This design was run with modified .lib files in place of the original ASAP7 PDK's. Gate delays, capacitances and power were changed (see the excerpt below), so these are not the results of the original ASAP7. The PDK's .lef, .gds and wire RC files are unchanged.

### config.mk
export PLATFORM = asap7
export DESIGN_NAME = down_counter
export DESIGN_NICKNAME = d
export VERILOG_FILES = /design/src/rtl/down_counter.sv
export SDC_FILE = /design/constraint.sdc
export NUM_CORES = 1
export LEC_CHECK = 0
export ABC_AREA = 1
export BUFFER_PORTS_ARGS = -buffer_cell BUFx2_ASAP7_75t_R
export CORE_MARGIN = 1
export CORE_UTILIZATION = 46
export CORNER = TC
export CTS_CLUSTER_DIAMETER = 40
export DETAILED_ROUTE_END_ITERATION = 8
export PLACE_DENSITY = 0.72
export SYNTH_ARGS = -nofsm -noshare
export SYNTH_HDL_FRONTEND = slang
export SYNTH_SLANG_ARGS = --single-unit
export TC_NLDM_LIB_FILES = /design/modified/asap7sc7p5t_AO_RVT_TT_nldm_211120.lib /design/modified/asap7sc7p5t_INVBUF_RVT_TT_nldm_220122.lib /design/modified/asap7sc7p5t_OA_RVT_TT_nldm_211120.lib /design/modified/asap7sc7p5t_SIMPLE_RVT_TT_nldm_211120.lib /design/modified/asap7sc7p5t_SEQ_RVT_TT_nldm_220123.lib
### constraint.sdc
# times in ps, capacitances in fF
create_clock -name clk -period 460 [get_ports clk]
set_input_delay 46 -clock clk [delete_from_list [all_inputs] [get_ports clk]]
set_output_delay 46 -clock clk [all_outputs]
set_load 0.5 [all_outputs]
### src/rtl/down_counter.sv
// Loadable down counter with an IDLE/RUN control FSM, optional auto-reload and a
// registered single-cycle underflow pulse on terminal count.
module down_counter #(
  parameter int unsigned WIDTH = 4
) (
  input  logic             clk,
  input  logic             rst,
  input  logic             load,
  input  logic [WIDTH-1:0] load_value,
  input  logic             start,
  input  logic             stop,
  input  logic             tick,
  input  logic             auto_reload,
  output logic [WIDTH-1:0] value,
  output logic             busy,
  output logic             underflow
);

  typedef enum logic [0:0] {StIdle, StRun} state_e;

  state_e           state_q, state_d;
  logic [WIDTH-1:0] value_q, value_d;
  logic [WIDTH-1:0] reload_q, reload_d;
  logic             underflow_q, underflow_d;

  // Priority: load > stop > start > tick.
  always_comb begin
    state_d     = state_q;
    value_d     = value_q;
    reload_d    = reload_q;
    underflow_d = 1'b0;
    if (load) begin
      value_d  = load_value;
      reload_d = load_value;
    end else begin
      case (state_q)
        StIdle: begin
          if (start && (value_q != '0)) begin
            state_d = StRun;
          end
        end
        StRun: begin
          if (stop) begin
            state_d = StIdle;
          end else if (tick) begin
            if (value_q != '0) begin
              value_d = value_q - WIDTH'(1);
            end else begin
              // Terminal count: never wrap, either reload or end the run.
              underflow_d = 1'b1;
              if (auto_reload) begin
                value_d = reload_q;
              end else begin
                state_d = StIdle;
              end
            end
          end
        end
        default: state_d = StIdle;
      endcase
    end
  end

  always_ff @(posedge clk or posedge rst) begin
    if (rst) begin
      state_q     <= StIdle;
      value_q     <= '0;
      reload_q    <= '0;
      underflow_q <= 1'b0;
    end else begin
      state_q     <= state_d;
      value_q     <= value_d;
      reload_q    <= reload_d;
      underflow_q <= underflow_d;
    end
  end

  assign value     = value_q;
  assign busy      = (state_q == StRun);
  assign underflow = underflow_q;

endmodule

### asap7_excerpts/config.mk
# Excerpt of asap7/config.mk
# A value set with ?= is a default, which the design's own settings replace.
export DONT_USE_CELLS          = *x1p*_ASAP7* *xp*_ASAP7*
export DONT_USE_CELLS          += SDF* ICG*
export PLACE_DENSITY ?= 0.60
export MIN_ROUTING_LAYER       ?= M2
export MIN_CLK_ROUTING_LAYER   ?= M4
export MAX_ROUTING_LAYER       ?= M7
### asap7_excerpts/tech.lef
# Excerpt of asap7/lef/asap7_tech_1x_201209.lef
LAYER M1
  TYPE ROUTING ;
  DIRECTION VERTICAL ;
  PITCH 0.036 ;
  WIDTH 0.018 ;
END M1
LAYER M2
  TYPE ROUTING ;
  DIRECTION HORIZONTAL ;
  WIDTH 0.018 ;
  PITCH 0.045 0.036 ;
END M2
LAYER M3
  TYPE ROUTING ;
  DIRECTION VERTICAL ;
  PITCH 0.036 ;
  WIDTH 0.018 ;
END M3
LAYER M4
  TYPE ROUTING ;
  DIRECTION HORIZONTAL ;
  PITCH 0.048 ;
  WIDTH 0.024 ;
END M4
LAYER M5
  TYPE ROUTING ;
  DIRECTION VERTICAL ;
  PITCH 0.048 ;
  WIDTH 0.024 ;
END M5
LAYER M6
  TYPE ROUTING ;
  DIRECTION HORIZONTAL ;
  PITCH 0.064 ;
  WIDTH 0.032 ;
END M6
LAYER M7
  TYPE ROUTING ;
  DIRECTION VERTICAL ;
  PITCH 0.064 ;
  WIDTH 0.032 ;
  TYPE ROUTING ;
  DIRECTION VERTICAL ;
END M7
# Excerpt of asap7/lef/asap7sc7p5t_28_R_1x_220121a.lef
SITE asap7sc7p5t
  CLASS CORE ;
  SIZE 0.054 BY 0.270 ;
END asap7sc7p5t
### asap7_excerpts/setRC.tcl
# Excerpt of asap7/setRC.tcl
# Resistance in kohm and capacitance in fF, per um of wire. Final timing uses extracted values instead.
set_layer_rc -layer M2 -resistance 4.62311E-02 -capacitance 1.84542E-01
set_layer_rc -layer M3 -resistance 3.63251E-02 -capacitance 1.53955E-01
set_layer_rc -layer M4 -resistance 2.03083E-02 -capacitance 1.89434E-01
set_layer_rc -layer M5 -resistance 1.93005E-02 -capacitance 1.71593E-01
set_layer_rc -layer M6 -resistance 1.18619E-02 -capacitance 1.76146E-01
set_layer_rc -layer M7 -resistance 1.25311E-02 -capacitance 1.47030E-01
set_wire_rc -signal -resistance 3.23151E-02 -capacitance 1.73323E-01
set_wire_rc -clock -resistance 5.13971E-02 -capacitance 1.44549E-01
### asap7_excerpts/modified/cells.lib
/* modified .lib (not the original values) */
/* An excerpt, not the whole library; the values are the modified ones that the flow read. It holds,
   for a selection of cell families, the type with the most instances after synthesis of the first
   run. It also covers part of the worst setup path after layout of the first run. Some of that
   path's arcs have their delay table, with only the index points near the path's slews and loads.
   The other tables are samples, cut to their first index points. Units and nominal conditions, the
   same in each file, are given once. Other cells, attributes and tables are omitted. */
/* /design/modified/asap7sc7p5t_AO_RVT_TT_nldm_211120.lib (modified) */
library (asap7sc7p5t_AO_RVT_TT_nldm_211120) {
  delay_model : table_lookup;
  capacitive_load_unit (1,ff);
  leakage_power_unit : "1pW";
  time_unit : "1ps";
  voltage_unit : "1V";
  nom_voltage : 0.7;
  lu_table_template (delay_template_7x7_x1) {
    variable_1 : input_net_transition;
    variable_2 : total_output_net_capacitance;
  }
  power_lut_template (power_template_7x7_x1) {
    variable_1 : input_transition_time;
    variable_2 : total_output_net_capacitance;
  }
  cell (AOI21x1_ASAP7_75t_R) {
    area : 0.11664;
    leakage_power () {
      value : 90.1409;
    }
    pin (Y) {
      direction : output;
      function : "(!A1 * !B) + (!A2 * !B)";
      timing () {
        related_pin : "A2";
        timing_sense : negative_unate;
        timing_type : combinational;
        cell_rise (delay_template_7x7_x1) {
          index_1 ("5, 10, 20, 40, 80");
          index_2 ("0.36, 0.72, 1.44, 2.88");
          values ( \
            "10.4914, 12.2015, 15.5682, 22.2341", \
            "12.144, 13.8334, 17.2416, 23.9151", \
            "14.8382, 16.7984, 20.4319, 27.1525", \
            "18.6524, 21.0349, 25.4138, 33.1282", \
            "23.853, 27.0394, 32.5064, 42.1812" \
          );
        }
      }
      internal_power () {
        related_pin : "B";
        when : "(!A1 * !A2)";
        rise_power (power_template_7x7_x1) {
          index_1 ("5, 10, 20");
          index_2 ("0.36, 0.72, 1.44");
          values ( \
            "0.43629, 0.443079, 0.451362", \
            "0.426409, 0.434852, 0.442491", \
            "0.425958, 0.425853, 0.428504" \
          );
        }
      }
    }
    pin (A1) {
      direction : input;
      capacitance : 0.956767;
    }
    pin (A2) {
      direction : input;
      capacitance : 0.828429;
    }
    pin (B) {
      direction : input;
      capacitance : 0.975558;
    }
  }
}
/* /design/modified/asap7sc7p5t_INVBUF_RVT_TT_nldm_220122.lib (modified) */
library (asap7sc7p5t_INVBUF_RVT_TT_nldm_211120) {
  lu_table_template (delay_template_7x7_x1) {
    variable_1 : input_net_transition;
    variable_2 : total_output_net_capacitance;
  }
  power_lut_template (power_template_7x7_x1) {
    variable_1 : input_transition_time;
    variable_2 : total_output_net_capacitance;
  }
  cell (BUFx3_ASAP7_75t_R) {
    area : 0.08748;
    leakage_power () {
      value : 139.152;
    }
    pin (Y) {
      direction : output;
      function : "A";
      timing () {
        related_pin : "A";
        timing_sense : positive_unate;
        timing_type : combinational;
        cell_rise (delay_template_7x7_x1) {
          index_1 ("5, 10");
          index_2 ("1.44, 2.88, 5.76");
          values ( \
            "21.9303, 25.3725, 31.4089", \
            "24.4644, 27.8894, 33.9222" \
          );
        }
      }
    }
    pin (A) {
      direction : input;
      capacitance : 0.52256;
    }
  }
  cell (INVx1_ASAP7_75t_R) {
    area : 0.04374;
    leakage_power () {
      value : 39.9039;
    }
    pin (Y) {
      direction : output;
      function : "!A";
      timing () {
        related_pin : "A";
        timing_sense : negative_unate;
        timing_type : combinational;
        cell_fall (delay_template_7x7_x1) {
          index_1 ("20, 40");
          index_2 ("0.72, 1.44");
          values ( \
            "9.39867, 12.4381", \
            "12.3402, 16.575" \
          );
        }
      }
      internal_power () {
        related_pin : "A";
        rise_power (power_template_7x7_x1) {
          index_1 ("5, 10");
          index_2 ("0.72, 1.44");
          values ( \
            "0.134949, 0.13848", \
            "0.129023, 0.132354" \
          );
        }
      }
    }
    pin (A) {
      direction : input;
      capacitance : 0.508341;
    }
  }
}
/* /design/modified/asap7sc7p5t_OA_RVT_TT_nldm_211120.lib (modified) */
library (asap7sc7p5t_OA_RVT_TT_nldm_211120) {
  lu_table_template (delay_template_7x7_x1) {
    variable_1 : input_net_transition;
    variable_2 : total_output_net_capacitance;
  }
  cell (OA21x2_ASAP7_75t_R) {
    area : 0.10206;
    leakage_power () {
      value : 106.693;
    }
    pin (Y) {
      direction : output;
      function : "(A1 * B) + (A2 * B)";
      timing () {
        related_pin : "A1";
        timing_sense : positive_unate;
        timing_type : combinational;
        cell_rise (delay_template_7x7_x1) {
          index_1 ("5, 10");
          index_2 ("1.44, 2.88, 5.76");
          values ( \
            "27.9764, 32.8679, 41.3578", \
            "29.9936, 34.8818, 43.3612" \
          );
        }
      }
    }
    pin (A1) {
      direction : input;
      capacitance : 0.610152;
    }
    pin (A2) {
      direction : input;
      capacitance : 0.64338;
    }
    pin (B) {
      direction : input;
      capacitance : 0.629919;
    }
  }
}
/* /design/modified/asap7sc7p5t_SIMPLE_RVT_TT_nldm_211120.lib (modified) */
library (asap7sc7p5t_SIMPLE_RVT_TT_nldm_211120) {
  lu_table_template (delay_template_7x7_x1) {
    variable_1 : input_net_transition;
    variable_2 : total_output_net_capacitance;
  }
  cell (AND2x2_ASAP7_75t_R) {
    area : 0.08748;
    leakage_power () {
      value : 119.829;
    }
    pin (Y) {
      direction : output;
      function : "(A * B)";
      timing () {
        related_pin : "A";
        timing_sense : positive_unate;
        timing_type : combinational;
        cell_rise (delay_template_7x7_x1) {
          index_1 ("5, 10, 20");
          index_2 ("1.44, 2.88");
          values ( \
            "29.2362, 34.6273", \
            "31.0586, 36.4335", \
            "34.5319, 39.8976" \
          );
        }
      }
    }
    pin (A) {
      direction : input;
      capacitance : 0.420494;
    }
    pin (B) {
      direction : input;
      capacitance : 0.4579;
    }
  }
  cell (NAND2x1_ASAP7_75t_R) {
    area : 0.08748;
    leakage_power () {
      value : 105.833;
    }
    pin (Y) {
      direction : output;
      function : "(!A) + (!B)";
    }
    pin (A) {
      direction : input;
      capacitance : 1.12881;
    }
    pin (B) {
      direction : input;
      capacitance : 1.12898;
    }
  }
  cell (NAND2x2_ASAP7_75t_R) {
    area : 0.1458;
    pin (Y) {
      direction : output;
      function : "(!A) + (!B)";
      timing () {
        related_pin : "A";
        timing_sense : negative_unate;
        timing_type : combinational;
        cell_rise (delay_template_7x7_x1) {
          index_1 ("40, 80");
          index_2 ("1.44, 2.88, 5.76, 11.52");
          values ( \
            "33.6927, 40.2006, 51.0169, 69.5129", \
            "45.9558, 55.1433, 69.7156, 92.7245" \
          );
        }
      }
    }
    pin (A) {
      direction : input;
      capacitance : 2.19114;
    }
    pin (B) {
      direction : input;
      capacitance : 2.32505;
    }
  }
  cell (NOR2x1_ASAP7_75t_R) {
    area : 0.08748;
    leakage_power () {
      value : 68.9328;
    }
    pin (Y) {
      direction : output;
      function : "(!A * !B)";
    }
    pin (A) {
      direction : input;
      capacitance : 1.1015;
    }
    pin (B) {
      direction : input;
      capacitance : 1.1189;
    }
  }
  cell (NOR2x2_ASAP7_75t_R) {
    area : 0.1458;
    pin (Y) {
      direction : output;
      function : "(!A * !B)";
      timing () {
        related_pin : "A";
        timing_sense : negative_unate;
        timing_type : combinational;
        cell_fall (delay_template_7x7_x1) {
          index_1 ("40, 80, 160");
          index_2 ("1.44, 2.88, 5.76");
          values ( \
            "28.7043, 34.8374, 44.5101", \
            "38.6116, 46.5283, 59.9999", \
            "52.2875, 63.167, 81.308" \
          );
        }
      }
    }
    pin (A) {
      direction : input;
      capacitance : 2.12387;
    }
    pin (B) {
      direction : input;
      capacitance : 2.25591;
    }
  }
  cell (OR2x2_ASAP7_75t_R) {
    area : 0.08748;
    pin (Y) {
      direction : output;
      function : "(A) + (B)";
      timing () {
        related_pin : "B";
        timing_sense : positive_unate;
        timing_type : combinational;
        cell_rise (delay_template_7x7_x1) {
          index_1 ("20, 40");
          index_2 ("1.44, 2.88, 5.76");
          values ( \
            "22.015, 25.246, 31.0658", \
            "27.3666, 30.6666, 36.546" \
          );
        }
      }
    }
    pin (A) {
      direction : input;
      capacitance : 0.511784;
    }
    pin (B) {
      direction : input;
      capacitance : 0.525972;
    }
  }
  cell (OR3x1_ASAP7_75t_R) {
    area : 0.08748;
    leakage_power () {
      value : 72.1141;
    }
    pin (Y) {
      direction : output;
      function : "(A) + (B) + (C)";
    }
    pin (A) {
      direction : input;
      capacitance : 0.597424;
    }
    pin (B) {
      direction : input;
      capacitance : 0.558593;
    }
    pin (C) {
      direction : input;
      capacitance : 0.558881;
    }
  }
  cell (TIEHIx1_ASAP7_75t_R) {
    area : 0.04374;
    leakage_power () {
      value : 0.552405;
    }
    pin (H) {
      direction : output;
      function : "1";
    }
  }
  cell (XOR2x2_ASAP7_75t_R) {
    area : 0.16038;
    leakage_power () {
      value : 301.512;
    }
    pin (Y) {
      direction : output;
      function : "(A * !B) + (!A * B)";
      timing () {
        related_pin : "A";
        timing_sense : positive_unate;
        timing_type : combinational;
        when : "!B";
        cell_rise (delay_template_7x7_x1) {
          index_1 ("5, 10");
          index_2 ("1.44, 2.88");
          values ( \
            "24.8611, 29.0774", \
            "26.163, 30.3765" \
          );
        }
      }
    }
    pin (A) {
      direction : input;
      capacitance : 0.837962;
    }
    pin (B) {
      direction : input;
      capacitance : 0.884548;
    }
  }
}
/* /design/modified/asap7sc7p5t_SEQ_RVT_TT_nldm_220123.lib (modified) */
library (asap7sc7p5t_SEQ_RVT_TT_nldm_220123) {
  lu_table_template (delay_template_7x7) {
    variable_1 : input_net_transition;
    variable_2 : total_output_net_capacitance;
  }
  power_lut_template (passive_power_template_7x1) {
    variable_1 : input_transition_time;
  }
  cell (DFFASRHQNx1_ASAP7_75t_R) {
    area : 0.37908;
    leakage_power () {
      value : 222.187;
    }
    pin (QN) {
      direction : output;
      function : "IQN";
      timing () {
        related_pin : "CLK";
        timing_sense : non_unate;
        timing_type : rising_edge;
        cell_fall (delay_template_7x7) {
          index_1 ("20, 40");
          index_2 ("2.88, 5.76");
          values ( \
            "95.4442, 113.174", \
            "102.926, 120.66" \
          );
        }
      }
    }
    pin (CLK) {
      direction : input;
      capacitance : 0.361061;
      internal_power () {
        when : "(!D * !RESETN * !SETN * !QN)";
        rise_power (passive_power_template_7x1) {
          index_1 ("5, 10, 20");
          values ( \
            "0.267014, 0.264108, 0.259228" \
          );
        }
      }
    }
    pin (D) {
      direction : input;
      capacitance : 0.43811;
    }
    pin (RESETN) {
      direction : input;
      capacitance : 0.577036;
    }
    pin (SETN) {
      direction : input;
      capacitance : 0.841971;
    }
    ff (IQN,IQNN) {
      clear : "!SETN";
      clocked_on : "CLK";
      next_state : "!D";
      preset : "!RESETN";
    }
  }
}
Results with the modified .lib:
# The excerpt's cells in the synthesized netlist of the first run
# synth_cells_by_type
lib_cell	n	total_area_um2
INVx1	18	0.787
AOI21x1	12	1.400
DFFASRHQNx1	10	3.791
AND2x2	5	0.437
OR3x1	4	0.350
NAND2x1	3	0.262
NOR2x1	3	0.262
OR2x2	3	0.262
NAND2x2	2	0.292
OA21x2	2	0.204
XOR2x2	1	0.160
NOR2x2	1	0.146
BUFx3	1	0.087
TIEHIx1	1	0.044
types not in the excerpt (4)	10	1.166
all cells	76	9.652

# Worst setup path after layout of the first run, arc by arc
# Loads are pin plus wire capacitance. Wire resistance can move a delay away from a plain table lookup.
# layout_path_start
path_kind	reg-to-reg
launch_clk_at_ps	54.0
# layout_arcs
lib_cell	arc	edges	input_wire_delay_ps	input_slew_ps	fanout	load_fF	arc_delay_ps
DFFASRHQNx1	CLK->QN	rise->fall	0.0	22.9	4	4.50	106.4
NAND2x2	A->Y	fall->rise	0.3	67.2	3	3.39	52.6
NOR2x2	A->Y	rise->fall	0.2	54.9	5	4.15	44.0
AOI21x1	A2->Y	fall->rise	0.2	46.6	3	2.48	32.4
INVx1	A->Y	rise->fall	0.1	39.8	1	0.92	13.4
AOI21x1	A2->Y	fall->rise	0.1	14.6	1	0.54	14.3
OR2x2	B->Y	rise->rise	0.0	21.9	1	0.50	20.4
# layout_capture
arrival_time_ps	338.3
required_time_ps	494.0
path_slack_ps	155.7

Results with the modified .lib:
==> results of run 1 <==
==> final cells by class <==
class	instances	area (um^2)	share of cell area
Multi-Input combinational cell	46	4.94	0.400
Tie cell	10	0.437	0.0354
Tap cell	32	0.933	0.0756
Sequential cell	10	3.79	0.307
Clock buffer	3	0.219	0.0177
Inverter	18	0.787	0.0638
Timing Repair Buffer	17	1.24	0.100
==> routing by layer <==
layer | part of all wire | track usage | vias to the layer above
M1 | - | - | 285
M2 | 0.38 | 0.0930 | 365
M3 | 0.48 | 0.0981 | 32
M4 | 0.075 | 0.0267 | 11
M5 | 0.063 | 0.0304 | 0
M6 | 0 | 0 | 0
M7 | 0 | 0 | -
==> final timing paths <==
path                       slack [ps]           from     endpoint
hold reg to reg                    88    reload_q[0]  reload_q[0]
max in group asynchronous         417            rst         busy
hold / removal                     15  load_value[3]  reload_q[3]
setup reg to reg                  156       value[1]     value[3]
min in group asynchronous          20            rst  reload_q[2]
setup / recovery                  156       value[1]     value[3]
==> worst max-delay path: cells and delay by family, from the launching register on <==
kind | cells | cell delay (ps)
buf+inv | 1 | 13
compound gates | 2 | 47
simple gates | 3 | 117
flops | 1 | 106
==> layout by cell type, fill, tap and decap left out, types with 4 or more instances in the layout <==
master       instances
AOI21x1             12
AND2x2               5
AO21x1               5
DFFASRHQNx1         10
BUFx2               20
TIEHIx1             10
OR3x1                4
INVx1               18
==> registers in the layout, indices dropped and copies added (netlist names) <==
| name | cells |
|---|---|
| underflow | 1 |
| busy | 1 |
| value | 4 |
| reload_q | 4 |
==> power breakdown <==
part / switching, W / total [W] / internal (W)
registers: 0.00000371 / 0.0000274 / 0.0000237
logic: 0.0000121 / 0.0000285 / 0.0000164
clock network: 0.00000681 / 0.0000154 / 0.00000854
==> per-stage QoR <==
stage | hold slack, ps | setup WS (ps) | util | instance area, um^2 | total power, W
floorplan | 31.5 | 172 | - | 10.0 | 0.0000503
global placement | 59.5 | 167 | 0.615 | 12.1 | 0.0000562
detailed placement | 59.7 | 160 | 0.615 | 12.1 | 0.0000565
CTS | 14.9 | 155 | 0.630 | 12.3 | 0.0000717
global route | 12.0 | 145 | 0.630 | 12.3 | 0.0000744
finish | 15.4 | 156 | 0.630 | 12.3 | 0.0000713
==> cell families after synthesis <==
family,after synthesis,synth area share
AOI/OAI and AO/OA,23,0.278
xor gates and xnor gates,1,0.0166
buffers and inverters,19,0.0906
DFF,10,0.393
other,1,0.00453
and+or+nand+nor,22,0.218
==> what timing repair did <==
| action | in CTS | in global routing |
|---|---|---|
| hold buffers | 1 | 0 |
| resized for setup | 0 | 0 |
| endpoints found under the setup margin | 0 | 0 |
| endpoints found under the hold margin | 10 | 0 |
==> results.yml, run 1 <==
grt:
  grt_max_degree: 15
  grt_pass1_wl_um: 273
  grt_pass1_vias: 716
  grt_overflow_total: 0
  globalRouteTotalUtil: 0.0503
synth:
  synth_top_flop_cell: "DFFASRHQNx1"
  synth_area_leaders: "DFFASRHQNx1, AOI21x1, INVx1"
  ys_warn_count: 1
  yosysSeqAreaShare: 0.393
  syn_inst: 76
  synth_top_area_share: 0.393
  ys_types: 18
  synth_async_sr_flop_share: 1.00
  netlist.top_cell.by_area: "DFFASRHQNx1"
  synth_area_per_cell_um2: 0.127
  ys_seq_elements: 10
  yosysMostFrequentCell: "INVx1"
  synth_commonest_cells: "INVx1, AOI21x1, DFFASRHQNx1, AND2x2, AO21x1"
  synth_area_um2: 9.65
cts:
  postCtsSetupBuffers: 0
  clk_pin_slew_worst_paths_ps: 23
  cts_tree: "built"
  htree_levels: 1
  cts_sinks: 10
  clock_path_buffers: 2
  insertion_delay_ps: 54
  numCtsBuffers: 3
  clock-root-buffer: "BUFx2"
routing:
  dr.pass1.iters: 2
  dr_wl_m4_um: 12
  avgRoutedWirePerCell_um: 1.17
  ant_nets: 0
  vias: 693
  dr_wl_m3_um: 76
  routed_wl_um: 159
  m2Wirelength_um: 60
  via_per_inst: 5.10
  drc_errors: 0
  drtIter0Drc: 5
sta:
  finalSetupViolCount: 0
  finClkSkew_ps: 2.67
  rsz0062_at_grt: "no"
  fin_tns_setup_ps: 0
  final_max_slew_viol_count: 0
  min_period_over_period: 0.662
  max_freq_mhz: 3290
  hold_viol: 0
  tightestPinTransition_ps: 77.0
  max_slew_margin: 0.759
  period_needed_ps: 304
die:
  core_area_um2: 19.6
  chipHeight_um: 6.58
  rows: 16
  fp.dieArea_um2: 43.3
  fp.dieW_um: 6.58
  ioPinCount: 17
  start_util: 0.493
placement:
  place_inst: 132
  io_buffers: 16
  gp_congestion: 0.479
  place_hpwl_um: 131
layout:
  area_growth_pct: 27.9
  final_cells: 136
  num_antenna_cells: 0
  drive_above_1_share: 0.327
  fill_cells: 118
  nets: 117
worst_setup_path:
  cp_max_fo: 5
  start_kind: "flip-flop"
  path_cells: "NAND2x2, NOR2x2, AOI21x1, INVx1, AOI21x1, OR2x2"
  arrival_ps: 338
  slowest_stage: "DFFASRHQNx1"
  cp_common_cell: "AOI21x1"
  crit_type: "flip-flop to flip-flop"
  worstPathRequired_ps: 494
  critPathMaxStageDelay_ps: 106
  worstRegToRegCells: 6
  end_kind: "flip-flop"
min_path:
  hold_depth: 2
  hold_class: "input pin to flip-flop"
power_and_ir_drop:
  p_per_area_nw_per_um2: 5770
  peakVddDrop_mv: 1.57
  p_leak_nw: 5.54
run:
  max_cap_violations: 0
run_status:
  status: "completed"
(Power assumes the default switching activity.)
==> inputs of run 2 (changes only) <==
==> constraint.sdc (replaced) <==
# times in ps, capacitances in fF
create_clock -name clk -period 295 [get_ports clk]
set_input_delay 29.5 -clock clk [delete_from_list [all_inputs] [get_ports clk]]
set_output_delay 29.5 -clock clk [all_outputs]
set_load 0.5 [all_outputs]
Results with the modified .lib:
==> run 2 against run 1 <==
Combinational power up 83%; final cell count up 4.4%; final area up 4.1%; worst hold slack worse by 14 ps; total power up 65%; global-route usage up 0.85 points; non-clock buffer count up 6; clock skew down 0.12 ps; wire length up 7.5%; fmax up 7.3%; highest routed layer unchanged.
==> results.yml, run 2 (synthesis results as in run 1) <==
routing:
  dr_wl_m4_um: 14
  dr.pass1.iters: 2
  dr_wl_m3_um: 79
  m2Wirelength_um: 62
  ant_nets: 0
  drtIter0Drc: 6
  via_per_inst: 5.02
  avgRoutedWirePerCell_um: 1.20
  drc_errors: 0
  vias: 713
  routed_wl_um: 171
sta:
  finalSetupViolCount: 0
  min_period_over_period: 0.961
  fin_tns_setup_ps: 0
  period_needed_ps: 283
  final_max_slew_viol_count: 0
  max_slew_margin: 0.762
  tightestPinTransition_ps: 76.3
  hold_viol: 0
  max_freq_mhz: 3530
  finClkSkew_ps: 2.55
  rsz0062_at_grt: "no"
grt:
  grt_max_degree: 15
  globalRouteTotalUtil: 0.0588
  grt_overflow_total: 0
  grt_pass1_vias: 750
  grt_pass1_wl_um: 309
run:
  max_cap_violations: 0
placement:
  gp_congestion: 0.477
  place_inst: 137
  place_hpwl_um: 139
  io_buffers: 16
worst_setup_path:
  cp.buffers_inverters: 1
  cp_common_cell: "AOI21x1"
  path_cells: "NAND2x2, NOR2x2, AOI21x1, INVx1, AOI21x1, OR2x2"
  cp_top_family: "simple AND/OR/NAND/NOR gates"
  start_kind: "flip-flop"
  worstPathRequired_ps: 331
  slowest_stage: "DFFASRHQNx1"
  end_kind: "flip-flop"
  critPathMaxStageDelay_ps: 96
  crit_type: "flip-flop to flip-flop"
  arrival_ps: 319
  cp_max_fo: 5
power_and_ir_drop:
  p_seq_frac: 0.348
  p_int_w: 0.0000806
  p_sw_w: 0.0000370
  combPwrFrac: 0.442
  peakVddDrop_mv: 2.61
  power.share.clock: 0.210
  p_leak_nw: 5.97
  p_sw_frac: 0.315
  p_per_area_nw_per_um2: 9150
layout:
  num_antenna_cells: 0
  layout_commonest_cell: "BUFx2"
  nets: 123
  layout_common_cells: "BUFx2, INVx1, AOI21x1, DFFASRHQNx1, TIEHIx1"
  area_growth_pct: 33.2
  fill_cells: 124
  drive_above_1_share: 0.364
  multiInputGateArea_um2: 4.94
  final_cells: 142
  seq_area_um2: 3.79
cts:
  htree_levels: 1
  post_cts_resized: 0
  clk_pin_slew_worst_paths_ps: 24
  clock_path_buffers: 2
  cts_tree: "built"
  cts_sinks: 10
  numCtsBuffers: 3
  clock-root-buffer: "BUFx2"
  insertion_delay_ps: 55
die:
  start_util: 0.493
  fp.dieArea_um2: 43.3
  ioPinCount: 17
  chipHeight_um: 6.58
  rows: 16
  fp.dieW_um: 6.58
  core_area_um2: 19.6
run_status:
  status: "completed"
min_path:
  hold_class: "input pin to async pin"
[run 2: worst min-delay path, delay by kind of cell]
family | cells | cell delay (ps)
buffers and inverters | 3 | 74
[run 2: what timing repair did]
action	4_1_cts	5_1_grt
cloned	0	0
pin swaps	0	1
setup buffers	1	1
hold buffers	2	0
endpoints found under the hold margin	11	0
endpoints found under the setup margin	1	2
[run 2: path summary, 6_finish.rpt]
check                            start     endpoint  slack [ps]  depth (start not counted)
max                           value[2]     value[3]          12                          6
min                                rst  reload_q[2]           1                          3
max reg2reg                   value[2]     value[3]          12                          6
min reg2reg                reload_q[0]  reload_q[0]          87                          2
max in group asynchronous          rst     value[2]         271                          3
min in group clk                  tick         busy           9                          4
[run 2: area by class of cell]
cell class | instances | area share
Multi-Input combinational cell | 46 | 0.384
Inverter | 18 | 0.0612
Timing Repair Buffer | 23 | 0.136
Tap cell | 32 | 0.0726
Tie cell | 10 | 0.0340
Clock buffer | 3 | 0.0170
Sequential cell | 10 | 0.295
[run 2: routing by layer]
layer	global-route usage	share of wire
M2	0.113	0.36
M3	0.110	0.46
M4	0.0277	0.082
M5	0.0406	0.082
M6	0	0
M7	0	0
[run 2: power by group through the flow]
stage,Sequential [W],Clock (W),Combinational (W)
6_report,0.0000409,0.0000247,0.0000521
5_1_grt,0.0000413,0.0000263,0.0000545
4_1_cts,0.0000410,0.0000251,0.0000522
3_5_place_dp,0.0000419,0,0.0000515
3_3_place_gp,0.0000418,0,0.0000514
2_1_floorplan,0.0000430,0,0.0000354
[run 2: per-stage QoR]
| stage | power (W) | util | setup WS (ps) | hold slack, ps | cell area [um^2] |
|---|---|---|---|---|---|
| detailed placement | 0.0000934 | 0.638 | 15.6 | 43.8 | 12.5 |
| CTS | 0.000118 | 0.656 | 3.44 | 2.79 | 12.9 |
| finish | 0.000118 | 0.656 | 11.5 | 1.31 | 12.9 |
| floorplan | 0.0000784 | - | 7.49 | 15.0 | 10.0 |
| global route | 0.000122 | 0.656 | 0.329 | 0.863 | 12.9 |
| global placement | 0.0000932 | 0.638 | 20.7 | 43.4 | 12.5 |
==> inputs of run 3 (changes only) <==
--- a/config.mk
+++ b/config.mk
@@ -10,6 +10,7 @@
 export CORE_MARGIN = 1
 export CORE_UTILIZATION = 46
 export CORNER = TC
+export CTS_BUF_LIST = BUFx8_ASAP7_75t_R
 export CTS_CLUSTER_DIAMETER = 40
 export DETAILED_ROUTE_END_ITERATION = 8
 export PLACE_DENSITY = 0.72
Results with the modified .lib:
==> run 3 against run 2 <==
Clock-buffer cell count unchanged; final cell count increased by 2.1%; worst hold slack about the same; die area did not move; via count is 4.2% higher; critical path type unchanged.
==> results.yml, run 3 (synthesis results as in run 1) <==
cts:
  htree_levels: 1
  clock_path_buffers: 2
  clk_pin_slew_worst_paths_ps: 15
  cts_sinks: 10
  cts_tree: "built"
  insertion_delay_ps: 61
  clock-root-buffer: "BUFx8"
  post_cts_resized: 0
  numCtsBuffers: 3
worst_setup_path:
  worstRegToRegCells: 7
  slowest_stage: "DFFASRHQNx1"
  worstPathRequired_ps: 351
  end_kind: "flip-flop"
  cp_top_family: "simple AND/OR/NAND/NOR gates"
  crit_type: "flip-flop to flip-flop"
  r2r_end: "value[3]"
  start_kind: "flip-flop"
  path_cells: "BUFx3, NAND2x2, NOR2x2, BUFx3, AOI21x1, AOI21x1, OR2x2"
  cp-endpoint: "value[3]"
  arrival_ps: 342
  cp-startpoint: "value[0]"
  r2r_start: "value[0]"
  rrSetupSlack_ps: 9
  cp.depth: 7
  cp_max_fo: 5
  critPathMaxStageDelay_ps: 77
  cp.buffers_inverters: 2
grt:
  grt_pass1_vias: 750
  grt_overflow_total: 0
  grt_max_degree: 15
  globalRouteTotalUtil: 0.0602
  grt_pass1_wl_um: 318
placement:
  place_hpwl_um: 139
  place_area_um2: 12.5
  post-place-ws_ps: 15.6
  gp_congestion: 0.477
  io_buffers: 16
layout:
  nets: 126
  num_antenna_cells: 0
  drive_above_1_share: 0.381
  finalInstanceArea_um2: 13.4
  post-route-util: 0.685
  area_growth_pct: 39.1
  layout_common_cells: "INVx1, BUFx2, AOI21x1, DFFASRHQNx1, TIEHIx1"
run_status:
  status: "completed"
power_and_ir_drop:
  peakVddDrop_mv: 3.86
  power.share.clock: 0.367
  combPwrFrac: 0.366
  p_sw_frac: 0.251
  p_per_area_nw_per_um2: 11400
  p_sw_w: 0.0000383
  p_int_w: 0.000114
  p_seq_frac: 0.266
  p_leak_nw: 6.57
routing:
  avgRoutedWirePerCell_um: 1.23
  ant_nets: 0
  routed_wl_um: 178
  drtIter0Drc: 9
  dr.pass1.iters: 2
  drc_errors: 0
  vias: 743
  via_per_inst: 5.12
sta:
  fin_tns_setup_ps: 0
  max_freq_mhz: 3490
  min_period_over_period: 0.970
  finClkSkew_ps: 1.21
  tightestPinTransition_ps: 78.3
  finalWorstSetupSlack_ps: 8.80
  finalSetupViolCount: 0
  final_max_slew_viol_count: 0
  max_slew_margin: 0.755
  hold_viol: 0
  period_needed_ps: 286
die:
  fp.dieArea_um2: 43.3
  rows: 16
  chipHeight_um: 6.58
  core_area_um2: 19.6
  ioPinCount: 17
  fp.dieW_um: 6.58
  start_util: 0.493
min_path:
  hold_class: "input pin to async pin"
run:
  max_cap_violations: 0
run 3: changes by cell type in the layout (fill, tap and decap cells not counted), sizes merged:
cell / before / now
BUF: 26 / 29
run 3: how the worst min path moves through the flow:
stage	startpoint	end	slack, ps	depth (start not counted)
2_1_floorplan	rst	busy	15	1
3_3_place_gp	rst	underflow	43	2
3_5_place_dp	rst	underflow	44	2
4_1_cts	rst	reload_q[2]	2	3
5_1_grt	rst	reload_q[2]	2	3
6_report	rst	reload_q[2]	1	3
run 3: per-stage QoR:
| stage | cells | total power, W | hold slack [ps] |
|---|---|---|---|
| floorplan | 85 | 0.0000784 | 15.0 |
| global placement | 137 | 0.0000932 | 43.4 |
| detailed placement | 137 | 0.0000934 | 43.8 |
| CTS | 143 | 0.000152 | 1.77 |
| global route | 145 | 0.000158 | 2.20 |
| finish | 145 | 0.000153 | 1.33 |
run 3: tightest hold or removal path, cell delays in order:
cell and delay (ps):
BUFx2 21, BUFx2 25, INVx1 29
run 3: final cells by class:
cell class	instances	area, um^2
flip-flops and latches	10	3.79
clock buffers	3	0.525
well taps	32	0.933
multi-input cells	46	4.94
repair buffers	26	2.01
tie cells	10	0.437
inverters	18	0.787
fillers	119	6.17
run 3: power by group through the flow:
| stage | registers (W) | logic [W] | clock network (W) |
|---|---|---|---|
| after global placement | 0.0000418 | 0.0000514 | 0 |
| after floorplan | 0.0000430 | 0.0000354 | 0 |
| final | 0.0000406 | 0.0000559 | 0.0000561 |
| after detailed placement | 0.0000419 | 0.0000515 | 0 |
| after global routing | 0.0000410 | 0.0000584 | 0.0000587 |
| after CTS | 0.0000407 | 0.0000540 | 0.0000569 |
run 3: what timing repair did:
item / in CTS / in global routing
hold buffers: 2 / 0
hold endpoints to repair: 11 / 0
endpoints found under the setup margin: 1 / 2
pin swaps: 0 / 2
setup buffers: 1 / 2
run 3: layer usage:
layer | wire (um) | up-vias | share of wire | track usage
M3 | 87 | 41 | 0.49 | 0.119
M4 | 15 | 13 | 0.084 | 0.0277
M7 | 0 | - | 0 | 0
M5 | 12 | 0 | 0.067 | 0.0396
M1 | - | 303 | - | -
M2 | 63 | 386 | 0.35 | 0.111
M6 | 0 | 0 | 0 | 0
